===== config.mk =====
export PLATFORM = ihp-sg13g2
export DESIGN_NAME = mem_stage
export DESIGN_NICKNAME = d
export VERILOG_FILES = /design/src/rtl/mem_stage.sv
export SDC_FILE = /design/constraint.sdc
export NUM_CORES = 1
export LEC_CHECK = 0
export BUFFER_PORTS_ARGS = -buffer_cell sg13g2_buf_2
export CORE_UTILIZATION = 46
export DETAILED_ROUTE_END_ITERATION = 6
export GPL_TIMING_DRIVEN = 0
export PLACE_DENSITY = 0.86
export SYNTH_ARGS = -nofsm -noshare
export SYNTH_HDL_FRONTEND = slang
export SYNTH_SLANG_ARGS = --single-unit

===== constraint.sdc =====
create_clock -name CLK -period 1.5 [get_ports CLK]
set_input_delay 0.3 -clock CLK [delete_from_list [all_inputs] [get_ports CLK]]
set_output_delay 0.3 -clock CLK [all_outputs]
set_load 0.01 [all_outputs]

===== src/rtl/mem_stage.sv =====
// Memory-access pipeline stage between EXE and WB: sub-word loads/stores over a req/ack port.
// Define MEM_ALIGN_CHECK_EN to fault misaligned halfword/word accesses instead of masking them.
module mem_stage (
  input  logic        CLK,
  input  logic        RESET,
  input  logic [31:0] Instr1_IN,
  input  logic [31:0] Instr1_PC_IN,
  input  logic [31:0] ALU_result1_IN,
  input  logic [4:0]  WriteRegister1_IN,
  input  logic [31:0] MemWriteData1_IN,
  input  logic        RegWrite1_IN,
  input  logic        MemRead1_IN,
  input  logic        MemWrite1_IN,
  input  logic [5:0]  ALU_Control1_IN,
  input  logic        DMEM_Ack,
  input  logic [31:0] DMEM_RData,
  output logic        DMEM_Req,
  output logic        DMEM_Write,
  output logic [31:0] DMEM_Addr,
  output logic [31:0] DMEM_WData,
  output logic [3:0]  DMEM_ByteEn,
  output logic        STALL_OUT,
  output logic [4:0]  MemWriteReg,
  output logic [31:0] Mem_ALU_result,
  output logic        MemWriteValid,
  output logic [31:0] Instr1_OUT,
  output logic [31:0] Instr1_PC_OUT,
  output logic [31:0] WB_result1_OUT,
  output logic [4:0]  WriteRegister1_OUT,
  output logic        RegWrite1_OUT,
  output logic        Align_Fault_OUT
);

  typedef enum logic [1:0] {IDLE, REQ, DONE} state_t;

  state_t      state_q, state_d;
  logic [31:0] load_q, load_d;
  logic [31:0] instr_q, instr_d, pc_q, pc_d, result_q, result_d;
  logic [4:0]  wreg_q, wreg_d;
  logic        regwr_q, regwr_d;
  logic        fault_d;

  logic        is_mem;
  logic [1:0]  sz;      // 0 byte, 1 half, 2 word
  logic        uns;
  logic [1:0]  off;
  logic [3:0]  be_st;
  logic [31:0] wdata;
  logic [7:0]  lbyte;
  logic [15:0] lhalf;
  logic [31:0] lfmt;
  logic        fault_now;

  assign is_mem = MemRead1_IN | MemWrite1_IN;

  always_comb begin
    sz  = 2'd2;
    uns = 1'b0;
    case (ALU_Control1_IN)
      6'b100000: sz = 2'd0;
      6'b100100: begin sz = 2'd0; uns = 1'b1; end
      6'b100001: sz = 2'd1;
      6'b100101: begin sz = 2'd1; uns = 1'b1; end
      6'b101000: sz = 2'd0;
      6'b101001: sz = 2'd1;
      default:   sz = 2'd2;
    endcase
  end

  // Misaligned low address bits are masked off according to access size.
  always_comb begin
    case (sz)
      2'd0:    off = ALU_result1_IN[1:0];
      2'd1:    off = {ALU_result1_IN[1], 1'b0};
      default: off = 2'b00;
    endcase
  end

`ifdef MEM_ALIGN_CHECK_EN
  logic fault_q;
  assign fault_now = is_mem & (((sz == 2'd1) & ALU_result1_IN[0]) |
                               ((sz == 2'd2) & (ALU_result1_IN[1:0] != 2'b00)));
  assign Align_Fault_OUT = fault_q;
`else
  assign fault_now = 1'b0;
  assign Align_Fault_OUT = 1'b0;
`endif

  always_comb begin
    be_st = 4'b1111;
    wdata = MemWriteData1_IN;
    case (sz)
      2'd0: begin
        be_st = 4'b1000 >> off;
        wdata = {4{MemWriteData1_IN[7:0]}};
      end
      2'd1: begin
        be_st = off[1] ? 4'b0011 : 4'b1100;
        wdata = {2{MemWriteData1_IN[15:0]}};
      end
      default: ;
    endcase
  end

  // Big-endian lanes: offset 0 is bits 31:24.
  always_comb begin
    case (off)
      2'd0:    lbyte = DMEM_RData[31:24];
      2'd1:    lbyte = DMEM_RData[23:16];
      2'd2:    lbyte = DMEM_RData[15:8];
      default: lbyte = DMEM_RData[7:0];
    endcase
    lhalf = off[1] ? DMEM_RData[15:0] : DMEM_RData[31:16];
    case (sz)
      2'd0:    lfmt = uns ? {24'd0, lbyte} : {{24{lbyte[7]}}, lbyte};
      2'd1:    lfmt = uns ? {16'd0, lhalf} : {{16{lhalf[15]}}, lhalf};
      default: lfmt = DMEM_RData;
    endcase
  end

  always_comb begin
    DMEM_Req    = (state_q == REQ);
    DMEM_Write  = DMEM_Req & MemWrite1_IN;
    DMEM_Addr   = DMEM_Req ? {ALU_result1_IN[31:2], 2'b00} : '0;
    DMEM_ByteEn = DMEM_Req ? (MemWrite1_IN ? be_st : 4'b1111) : '0;
    DMEM_WData  = DMEM_Write ? wdata : '0;
    STALL_OUT   = RESET & (((state_q == IDLE) & is_mem & ~fault_now) | (state_q == REQ));
  end

  assign MemWriteReg    = WriteRegister1_IN;
  assign Mem_ALU_result = ALU_result1_IN;
  assign MemWriteValid  = RegWrite1_IN & ~MemRead1_IN;

  always_comb begin
    state_d  = state_q;
    load_d   = load_q;
    fault_d  = 1'b0;
    instr_d  = '0;
    pc_d     = '0;
    result_d = '0;
    wreg_d   = '0;
    regwr_d  = 1'b0;
    case (state_q)
      IDLE: begin
        if (is_mem) begin
          if (fault_now) fault_d = 1'b1;
          else           state_d = REQ;
        end else begin
          instr_d  = Instr1_IN;
          pc_d     = Instr1_PC_IN;
          result_d = ALU_result1_IN;
          wreg_d   = WriteRegister1_IN;
          regwr_d  = RegWrite1_IN;
        end
      end
      REQ: begin
        if (DMEM_Ack) begin
          load_d  = lfmt;
          state_d = DONE;
        end
      end
      DONE: begin
        instr_d  = Instr1_IN;
        pc_d     = Instr1_PC_IN;
        result_d = MemRead1_IN ? load_q : ALU_result1_IN;
        wreg_d   = WriteRegister1_IN;
        regwr_d  = RegWrite1_IN;
        state_d  = IDLE;
      end
      default: state_d = IDLE;
    endcase
  end

  always_ff @(posedge CLK or negedge RESET) begin
    if (!RESET) begin
      state_q  <= IDLE;
      load_q   <= '0;
      instr_q  <= '0;
      pc_q     <= '0;
      result_q <= '0;
      wreg_q   <= '0;
      regwr_q  <= 1'b0;
    end else begin
      state_q  <= state_d;
      load_q   <= load_d;
      instr_q  <= instr_d;
      pc_q     <= pc_d;
      result_q <= result_d;
      wreg_q   <= wreg_d;
      regwr_q  <= regwr_d;
    end
  end

`ifdef MEM_ALIGN_CHECK_EN
  always_ff @(posedge CLK or negedge RESET) begin
    if (!RESET) fault_q <= 1'b0;
    else        fault_q <= fault_d;
  end
`else
  logic unused_fault;
  assign unused_fault = fault_d;
`endif

  assign Instr1_OUT         = instr_q;
  assign Instr1_PC_OUT      = pc_q;
  assign WB_result1_OUT     = result_q;
  assign WriteRegister1_OUT = wreg_q;
  assign RegWrite1_OUT      = regwr_q;

endmodule


* Yosys cells after proc, flatten, opt, wreduce, memory -nomap -nowiden
Index checks and enable logic that the tools add are counted.
Storage, ports and cells: bits in registers 136, input port bits 177
Cells by class: eq/ne operators 13, shifts and indexed selects 1, mux-type cells 29, bitwise operators 7, reduce and logical (&&, ||, !) cells 8
Operators with widths (number):
- 32-bit case mux with 2 select lines | 5
- 32-bit 2-to-1 mux | 8
- 6-bit equality test (second input constant) | 6
- 8-bit case mux with 3 select lines | 1
- 16-bit 2-to-1 mux | 1
- 4-bit 2-to-1 mux | 3
- 2-bit case mux with 2 select lines | 3
- 5-bit case mux with 2 select lines | 1
- 4-bit case mux with 2 select lines | 1
- 2-bit by 1-bit equality test with 1-bit output (second input constant) | 3
- 2-bit zero test | 3
- 3-bit OR reduction | 2
- 5-bit 2-to-1 mux | 1
- 1-bit AND | 4
- 2-bit equality test (second input constant) | 2
- 2-bit 2-to-1 mux | 2
- 2-bit != test (second input constant) | 2
- 2-bit AND reduction | 2
- 4-bit by 2-bit right shift with 4-bit output (first input constant) | 1
- 1-bit 2-to-1 mux | 2
- 1-bit OR | 2
- 1-bit case mux with 2 select lines | 1
- 2-bit OR reduction | 1
- 1-bit NOT | 1

* Logic depth before layout (Yosys ltp)
Gate-level depths: netlist of run 1.
word-level depth 9, mapped depth 10, gate-level depth less buffers 8

* Worst setup path before layout of run 1
OpenSTA, ideal clock, no wires.
kind input to output, start input ALU_Control1_IN[4], end output DMEM_WData[26], data arrival time 1.021 ns, required time 1.200 ns, setup slack 0.179 ns, stages 7, path through nor2_2 -> and3_1 -> buf_2 -> buf_4 -> buf_2 -> nor2_1 -> nor3_1
On the way: cells in the longest elaborated chain, start to end 6, elaborated cells between the ends (all ways) 13
Ends and longest elaborated chain:
- start: declaration | line 14 | input logic [5:0] ALU_Control1_IN,
- 6-bit equality test | line 59 | case (ALU_Control1_IN)
- 3-bit OR reduction (no line)
- 2-bit case mux with 2 select lines * | line 59
- 2-bit by 1-bit equality test with 1-bit output / 2-bit zero test (equally long branches) | line 92 | case (sz)
- 32-bit case mux with 2 select lines * | line 92
- 32-bit 2-to-1 mux * | line 126 | DMEM_WData = DMEM_Write ? wdata : '0;
- end: declaration | line 20 | output logic [31:0] DMEM_WData,
Mark *: on every way between the ends. The rest lies on a longest branch, timed or not.

* Worst setup path after layout of run 1
start input ALU_Control1_IN[1], end output DMEM_WData[30]
Same word-level chain as after synthesis.

==> results of run 1 <==
==> cell usage in the layout (no fill, tap or decap), drive strengths merged <==
| master | instances |
|---|---|
| nand2 | 69 |
| nor2b | 9 |
| a21oi | 36 |
| and2 | 113 |
| buf | 616 |
| o21ai | 26 |
| and3 | 9 |
| nand2b | 9 |
| mux2 | 9 |
| a21o | 2 |
| a221oi | 2 |
| or2 | 2 |
| nor3 | 12 |
| tielo | 3 |
| nand4 | 9 |
| nand3 | 9 |
| inv | 73 |
| nor2 | 21 |
| dfrbpq | 136 |
| a22oi | 64 |
==> kinds of logic (layout without fill, tap and decap cells) <==
group                  count (synthesis)  count (layout)  synth area share
other                                  1               3         0.0006287
AO/OA/AOI/OAI                        130             130            0.1141
AND/OR/NAND/NOR                      262             262            0.1974
multiplexers                           9               9           0.01415
flip-flops                           136             136            0.5771
buffers and inverters                155             689           0.09666
==> metrics by stage <==
| step | setup TNS [ns] | util | setup slack (ns) | std cells | instance area, sq um |
|---|---|---|---|---|---|
| floorplan | 0 | - | 0.1786 | 695 | 11560 |
| global placement | -83.36 | 0.6144 | -0.8305 | 1078 | 15040 |
| detailed placement | -9.672 | 0.6336 | -0.4183 | 1143 | 15510 |
| CTS | -0.03652 | 0.7190 | -0.01992 | 1213 | 17600 |
| global route | -1.999 | 0.7368 | -0.07913 | 1229 | 18030 |
| finish | -0.05147 | 0.7368 | -0.01851 | 1229 | 18030 |
==> repair_timing <==
item                                    4_1_cts  5_1_grt
endpoints found under the setup margin       63       50
gates resized for setup                      74       39
setup buffers                                15       15
pin swaps                                    10        4
==> power groups by stage <==
stage	logic (mW)	registers (mW)	clock network, mW
after global placement	1.89	6.15	0
after global routing	2.64	6.18	4.74
after CTS	2.25	6.13	4.55
after detailed placement	2.04	6.15	0
final	2.46	6.13	4.57
after floorplan	0.891	6.14	0
==> cell type report <==
cell class	instances	area, sq um	area share
Buffer	89	947.1	0.05252
Clock buffer	49	1504	0.08341
Clock inverter	8	43.55	0.002415
Inverter	65	366.5	0.02032
Multi-Input combinational cell	401	3926	0.2177
Sequential cell	136	6666	0.3697
Tie cell	3	21.77	0.001207
Timing Repair Buffer	478	4558	0.2527
==> critical path, cell delays in order <==
cell	delay, ns
buf_2	0.06
nor2_2	0.07
and3_1	0.14
buf_8	0.08
buf_4	0.10
buf_16	0.08
buf_8	0.07
buf_8	0.08
nor2_1	0.04
nor3_2	0.09
buf_2	0.11
==> state kept, by name (all words and copies together) (netlist names) <==
name	flops
WriteRegister1_OUT	5
Instr1_OUT	32
state_q	2
Instr1_PC_OUT	32
RegWrite1_OUT	1
load_q	32
WB_result1_OUT	32
==> worst max-delay path by stage <==
stage / startpoint / to / slack, ns
after global routing: ALU_Control1_IN[2] / DMEM_WData[30] / -0.08
after global placement: RESET / STALL_OUT / -0.83
after floorplan: ALU_Control1_IN[4] / DMEM_WData[26] / 0.18
after CTS: state_q[1] / DMEM_WData[30] / -0.02
final: ALU_Control1_IN[1] / DMEM_WData[30] / -0.02
after detailed placement: ALU_Control1_IN[4] / DMEM_WData[30] / -0.42
==> metal layers <==
| layer | vias up | global-route usage | share of wire |
|---|---|---|---|
| Metal4 | 4 | 0.007611 | 0.066 |
| Metal1 | 3410 | - | - |
| Metal5 | - | 0 | 0.00073 |
| Metal2 | 3466 | 0.3555 | 0.48 |
| Metal3 | 359 | 0.2220 | 0.45 |
==> impl_metrics.json, run 1 <==
{
  "syn_to_final_growth_pct": 56.18,
  "total_power_mw": 13.16,
  "regToRegStartpoint": "state_q[1]",
  "grt_max_degree": 17,
  "ys_top_cells_by_count": "dfrbpq_1, and2_1, buf_1, nand2_1, a22oi_1",
  "wl_metal2_mm": 20.66,
  "cts_root_buf": "buf_8",
  "reg2reg_to": "WB_result1_OUT[6]",
  "first_global_vias": 6867,
  "drv_cap": 0,
  "crit_path_end_kind": "primary output",
  "routed_wl_mm": 42.63,
  "htree_levels": 5,
  "whs_ns": 0.07720,
  "netlist_top_cells_area": "dfrbpq_1, and2_1, a22oi_1",
  "rsz0062_at_grt": "yes",
  "postRouteAntennaNets": 0,
  "track_usage": 0.1427,
  "nets": 1400,
  "clk_pin_slew_ns": 0.03,
  "grt_overflow": 0,
  "portBuffers": 383,
  "drc_errors": 0,
  "violations": "max-fanout violations, negative setup slack",
  "r2r_slack_ns": 0.13,
  "synth_most_common_cell": "dfrbpq_1",
  "period_needed_ns": 1.519,
  "hold_buffers": 0,
  "hpwl_mm": 31.27,
  "yosysWarnings": 1,
  "swShare": 0.2196,
  "yosys.area.top_type_share": 0.5771,
  "hold_class": "input port to register",
  "wl_metal3_mm": 19.13,
  "synth.distinct_cells": 29,
  "route.vias.total": 7239,
  "worst_hold_path.endpoint": "Instr1_OUT[26]",
  "clock_sinks": 136,
  "ir_drop_uv": 34470,
  "vias_per_cell": 5.890,
  "min_from": "Instr1_IN[26]",
  "path_max_fanout": 8,
  "wl_metal4_mm": 2.805,
  "ios": 389,
  "antenna_found_initial": 0,
  "drive_gt1_frac": 0.4288,
  "wl_per_cell_um": 34.69,
  "fanout_violations": 1,
  "setup_ws_ns": -0.01851,
  "first_pass_iters": 5,
  "cts_buffers": 49,
  "dieArea_sq_um": 37420,
  "core_area_sq_um": 24470,
  "seq_power_share": 0.466,
  "taps": 0,
  "initial_core_util": 0.4718,
  "crit_required_ns": 1.20,
  "clock_skew_ns": 0.007850,
  "syn_area_per_cell_sq_um": 16.66,
  "cts_tree": "built",
  "dieHeight_um": 193.4,
  "p_leak_nw": 589.8,
  "die_w_um": 193.4,
  "setup_violations": 5,
  "power.density_nw_per_um2": 729.7,
  "p_clk_frac": 0.347,
  "mappedNetlistArea_sq_um": 11550,
  "finalMaxSlewViolations": 0,
  "ys_ff_latch": 136,
  "reg2reg_depth": 7,
  "worst_pin_slew_ns": 0.5586,
  "timing.fmax_ghz": 0.6585,
  "status": "complete, but fails checks",
  "hold_viol": 0,
  "first_iter_violations": 556,
  "clockBufferDepth": 3,
  "ys_seq_area_frac": 0.5771,
  "synthFlopType": "dfrbpq_1",
  "syn_inst": 693,
  "yosysTopAreaCell": "dfrbpq_1",
  "p_int_mw": 10.27,
  "whs_path_depth": 2,
  "relSlewSlack": 0.7772,
  "post-route-period-util": 1.012,
  "num_antenna_cells": 0,
  "clk_latency_ns": 0.37,
  "fillCellCount": 987,
  "cp-start-kind": "input port",
  "crit_arrival_ns": 1.22,
  "power_frac_comb": 0.187,
  "num_rows": 41,
  "routabilityCongestion": 0.6290,
  "power_switching_mw": 2.890,
  "grt_first_pass_wirelength_mm": 58.22,
  "crit_type": "input port to primary output"
}
(Power assumes the default switching activity.)
==> inputs of run 2 (changes only) <==
SKIP_LAST_GASP = 1   (was default)
==> run 2 against run 1 <==
The flow still finishes with violations (max-fanout violations, negative setup slack). Count of clock-buffer cells in the layout unchanged. Core utilization shrank 0.50 points. Largest cell class unchanged. Sequential power barely moved. First-iteration DRC count fell by 2.0%. Critical endpoint unchanged. Clock power is essentially flat. Critical path type unchanged.
==> impl_metrics.json, run 2 (synthesized netlist as in run 1, its figures left out) <==
{
  "first_pass_iters": 5,
  "dieArea_sq_um": 37420,
  "cts_tree": "built",
  "status": "complete, but fails checks",
  "dieHeight_um": 193.4,
  "fanout_violations": 1,
  "crit_path_end_kind": "primary output",
  "clk_latency_ns": 0.37,
  "vias_per_cell": 5.840,
  "core_area_sq_um": 24470,
  "routabilityCongestion": 0.6290,
  "hold_viol": 0,
  "rsz0062_at_grt": "yes",
  "num_rows": 41,
  "taps": 0,
  "post-route-period-util": 1.017,
  "timing.fmax_ghz": 0.6555,
  "cts_root_buf": "buf_8",
  "finish.utilization": 0.7319,
  "grt_max_degree": 17,
  "die_w_um": 193.4,
  "syn_to_final_growth_pct": 55.12,
  "grt_overflow": 0,
  "grt_first_pass_wirelength_mm": 58.22,
  "postRouteAntennaNets": 0,
  "total_power_mw": 13.15,
  "post-place-ws_ns": -0.4183,
  "nets": 1390,
  "crit_required_ns": 1.20,
  "ir_drop_uv": 34510,
  "p_leak_nw": 592.6,
  "cts_buffers": 49,
  "route.vias.total": 7119,
  "cp-start-kind": "input port",
  "final_common_cell": "buf_2",
  "relSlewSlack": 0.7908,
  "drive_gt1_frac": 0.4258,
  "ios": 389,
  "path_common_cell": "buf_2",
  "setup_ws_ns": -0.02549,
  "layout_common_cells": "buf_2, dfrbpq_1, buf_1",
  "crit_arrival_ns": 1.23,
  "num_antenna_cells": 0,
  "routed_wl_mm": 42.42,
  "slowest_delay_ns": 0.18,
  "first_global_vias": 6865,
  "worst_pin_slew_ns": 0.5246,
  "first_iter_violations": 545,
  "clock_skew_ns": 0.008442,
  "track_usage": 0.1427,
  "drv_cap": 0,
  "htree_levels": 5,
  "finalMaxSlewViolations": 0,
  "wl_per_cell_um": 34.80,
  "clk_pin_slew_ns": 0.03,
  "initial_core_util": 0.4718,
  "final_cells": 1219,
  "power.density_nw_per_um2": 734.4,
  "violations": "max-fanout violations, negative setup slack",
  "hpwl_mm": 31.27,
  "clock_sinks": 136,
  "hold_class": "input port to register",
  "path_max_fanout": 8,
  "drc_errors": 0,
  "place_inst": 1143,
  "period_needed_ns": 1.525,
  "hold_buffers": 0,
  "antenna_found_initial": 0,
  "crit_chain": "buf_16, buf_2, buf_1, buf_4, mux2_1, nor2_1, nor3_2, buf_2",
  "cpMaxStageDelayCell": "mux2_1",
  "setup_violations": 9,
  "whs_ns": 0.07759,
  "portBuffers": 383,
  "clockBufferDepth": 3,
  "crit_type": "input port to primary output"
}
==> run 2: cell types whose count changed in the layout (fill, tap and decap cells not counted), sizes merged <==
cell,change
buf,-10
==> run 2: area by class of cell <==
type	instances	area, sq um
Multi-Input combinational cell	401	3899
Inverter	65	366.5
Buffer	89	923.5
Clock inverter	8	43.55
Fill cell	1002	6563
Tie cell	3	21.77
Sequential cell	136	6666
Timing Repair Buffer	468	4487
Clock buffer	49	1504
==> run 2: where the power goes <==
| part | switching (mW) | total [mW] | internal, mW |
|---|---|---|---|
| clock network | 1.40 | 4.58 | 3.17 |
| logic | 1.25 | 2.45 | 1.20 |
| registers | 0.237 | 6.13 | 5.89 |
==> run 2: metrics by stage <==
| stage | TNS [ns] | cell area [sq um] |
|---|---|---|
| 6_report | -0.09874 | 17910 |
| 2_1_floorplan | 0 | 11560 |
| 4_1_cts | -0.05478 | 17580 |
| 5_1_grt | -1.329 | 17910 |
| 3_3_place_gp | -83.36 | 15040 |
| 3_5_place_dp | -9.672 | 15510 |
==> run 2: repair_timing <==
action | CTS | global route
setup endpoints to repair | 63 | 50
resized for setup | 73 | 31
pin swaps | 10 | 2
cloned | 0 | 0
setup buffers | 15 | 5
==> run 2: path summary, 6_finish.rpt <==
kind | depth (start not counted) | endpoint | start | slack [ns]
min reg2reg | 2 | WB_result1_OUT[3] | load_q[3] | 0.30
min | 2 | Instr1_OUT[29] | Instr1_IN[29] | 0.08
max in group asynchronous | 6 | WriteRegister1_OUT[1] | RESET | 0.19
max | 8 | DMEM_WData[30] | ALU_Control1_IN[0] | -0.03
min in group asynchronous | 3 | WB_result1_OUT[7] | RESET | 0.43
max reg2reg | 10 | load_q[24] | state_q[1] | 0.13
==> run 2: worst max-delay path: cells and delay by family <==
family                 cells  cell delay, ns
buffers and inverters      5            0.59
AND/OR/NAND/NOR            2            0.15
multiplexers               1            0.18
==> run 2: routing by layer <==
metal	vias to the layer above	GRT usage	share of wire	wire length [um]
Metal5	-	0	0.0014	60
Metal1	3388	-	-	-
Metal3	325	0.2219	0.45	19000
Metal2	3398	0.3557	0.50	21010
Metal4	8	0.007611	0.056	2356
==> inputs of run 3 (changes only) <==
REMOVE_ABC_BUFFERS = 1   (was default)
==> run 3 against run 2 <==
The flow still finishes with violations (max-fanout violations, negative setup slack). Power shrank 0.28%. Clock power hardly changed. First-iteration DRC count is 12% lower. Cell count fell by 4.3%. Critical path depth increased by 1. Via count down 3.7%. Non-clock buffer count is 53 lower. Combinational power shrank 2%. Core utilization fell by 2.4 points. Worst hold slack lost 0.0054 ns. Register-to-register slack worse by 0.11 ns. Design area shrank 3.2%. Critical endpoint is now DMEM_WData[13]. Highest routed layer unchanged.
==> impl_metrics.json, run 3 (synthesized netlist as in run 1, its figures left out) <==
{
  "path_max_fanout": 6,
  "track_usage": 0.1402,
  "routabilityCongestion": 0.6278,
  "grt_overflow": 0,
  "hold_buffers": 0,
  "crit_start": "ALU_Control1_IN[4]",
  "antenna_found_initial": 0,
  "cts_tree": "built",
  "crit_path_end_kind": "primary output",
  "timing.fmax_ghz": 0.6420,
  "wl_per_cell_um": 35.90,
  "clk_pin_slew_ns": 0.02,
  "power_frac_comb": 0.184,
  "initial_core_util": 0.4718,
  "dieArea_sq_um": 37420,
  "syn_to_final_growth_pct": 50.09,
  "route.vias.total": 6856,
  "die_w_um": 193.4,
  "p_leak_nw": 620.6,
  "dpl_cell_area_sq_um": 14990,
  "drc_errors": 0,
  "ir_drop_uv": 9526,
  "seq_power_share": 0.467,
  "crit_cells": 9,
  "cp.buffers_inverters": 5,
  "cts_buffers": 49,
  "htree_levels": 5,
  "fillCellCount": 1023,
  "clock_sinks": 136,
  "num_antenna_cells": 0,
  "relSlewSlack": 0.7662,
  "crit_chain": "buf_2, nor2_2, nand3_1, buf_2, buf_1, buf_1, o21ai_1, a21oi_1, buf_2",
  "grt_max_degree": 17,
  "hold_viol": 0,
  "dieHeight_um": 193.4,
  "multi_input_area_sq_um": 3896,
  "portBuffers": 385,
  "power_switching_mw": 2.903,
  "worst_pin_slew_ns": 0.5863,
  "vias_per_cell": 5.880,
  "p_int_mw": 10.21,
  "rsz0062_at_grt": "yes",
  "cp_top_family": "buffers and inverters",
  "routed_wl_mm": 41.87,
  "finalMaxSlewViolations": 0,
  "crit_type": "input port to primary output",
  "tns_ns": -1.058,
  "violations": "max-fanout violations, negative setup slack",
  "slowest_delay_ns": 0.14,
  "first_iter_violations": 478,
  "cts_root_buf": "buf_8",
  "setup_ws_ns": -0.05766,
  "clock_skew_ns": 0.02057,
  "p_clk_frac": 0.350,
  "num_rows": 41,
  "first_global_vias": 6837,
  "seqCellArea_sq_um": 6666,
  "cp-endpoint": "DMEM_WData[13]",
  "core_area_sq_um": 24470,
  "power.density_nw_per_um2": 756.9,
  "status": "complete, but fails checks",
  "reg2reg_depth": 15,
  "clockBufferDepth": 3,
  "postLayoutCellArea_sq_um": 17330,
  "post-place-ws_ns": -0.9751,
  "swShare": 0.2213,
  "clk_latency_ns": 0.37,
  "reg2reg_to": "load_q[8]",
  "setup_violations": 39,
  "crit_arrival_ns": 1.26,
  "first_pass_iters": 5,
  "hpwl_mm": 30.19,
  "path_common_cell": "buf_2",
  "regToRegStartpoint": "state_q[1]",
  "fanout_violations": 1,
  "r2r_slack_ns": 0.02,
  "drive_gt1_frac": 0.4460,
  "hold_class": "input port to register",
  "postRouteAntennaNets": 0,
  "final_common_cell": "buf_2",
  "cp-start-kind": "input port",
  "drv_cap": 0,
  "layout_common_cells": "buf_2, dfrbpq_1, and2_1",
  "period_needed_ns": 1.558,
  "cpMaxStageDelayCell": "buf_1",
  "taps": 0,
  "crit_required_ns": 1.20,
  "nets": 1337,
  "ios": 389,
  "post-route-period-util": 1.038,
  "grt_first_pass_wirelength_mm": 57.42
}
-- run 3: cell types whose count changed in the layout (fill, tap and decap cells not counted), sizes merged --
cell	change
buf	-53
-- run 3: final cells by class --
class | count | area share
clock buffer | 49 | 0.08679
clock inverter | 8 | 0.002513
inverter | 65 | 0.02188
multi-input combinational | 401 | 0.2248
sequential | 136 | 0.3846
tie | 3 | 0.001256
timing repair buffer | 504 | 0.2782
-- run 3: stage by stage --
stage          instances  power [mW]  hold WS [ns]    util
2_1_floorplan        605       6.927        0.2630       -
3_3_place_gp         990       7.949        0.2758  0.5841
3_5_place_dp        1086       8.116        0.2874  0.6126
4_1_cts             1152       12.91       0.05957  0.6922
5_1_grt             1166       13.50       0.02886  0.7081
6_report            1166       13.12       0.07223  0.7081
-- run 3: layer usage --
| layer | global-route usage | routed length [um] |
|---|---|---|
| Metal3 | 0.2226 | 19100 |
| Metal2 | 0.3442 | 20660 |
| Metal4 | 0.007135 | 2083 |
| Metal5 | 0 | 22 |
-- run 3: power groups by stage --
stage / registers, mW / clock network (mW) / logic, mW
6_report: 6.12 / 4.59 / 2.41
5_1_grt: 6.15 / 4.76 / 2.59
4_1_cts: 6.12 / 4.57 / 2.23
3_5_place_dp: 6.12 / 0 / 1.99
3_3_place_gp: 6.11 / 0 / 1.84
2_1_floorplan: 6.14 / 0 / 0.790
-- run 3: timing repair --
item / 4_1_cts / 5_1_grt
setup buffers: 13 / 14
pin swaps: 10 / 5
resized for setup: 74 / 50
cloned: 0 / 0
setup endpoints to repair: 139 / 106
-- run 3: how the worst min path moves through the flow --
stage | endpoint | slack (ns) | from | depth (start not counted)
after global routing | Instr1_PC_OUT[20] | 0.03 | Instr1_PC_IN[20] | 2
after CTS | Instr1_OUT[16] | 0.06 | Instr1_IN[16] | 2
after global placement | load_q[31] | 0.28 | load_q[31] | 2
after detailed placement | WB_result1_OUT[29] | 0.29 | load_q[29] | 2
final | Instr1_PC_OUT[20] | 0.07 | Instr1_PC_IN[20] | 2
after floorplan | load_q[31] | 0.26 | load_q[31] | 2
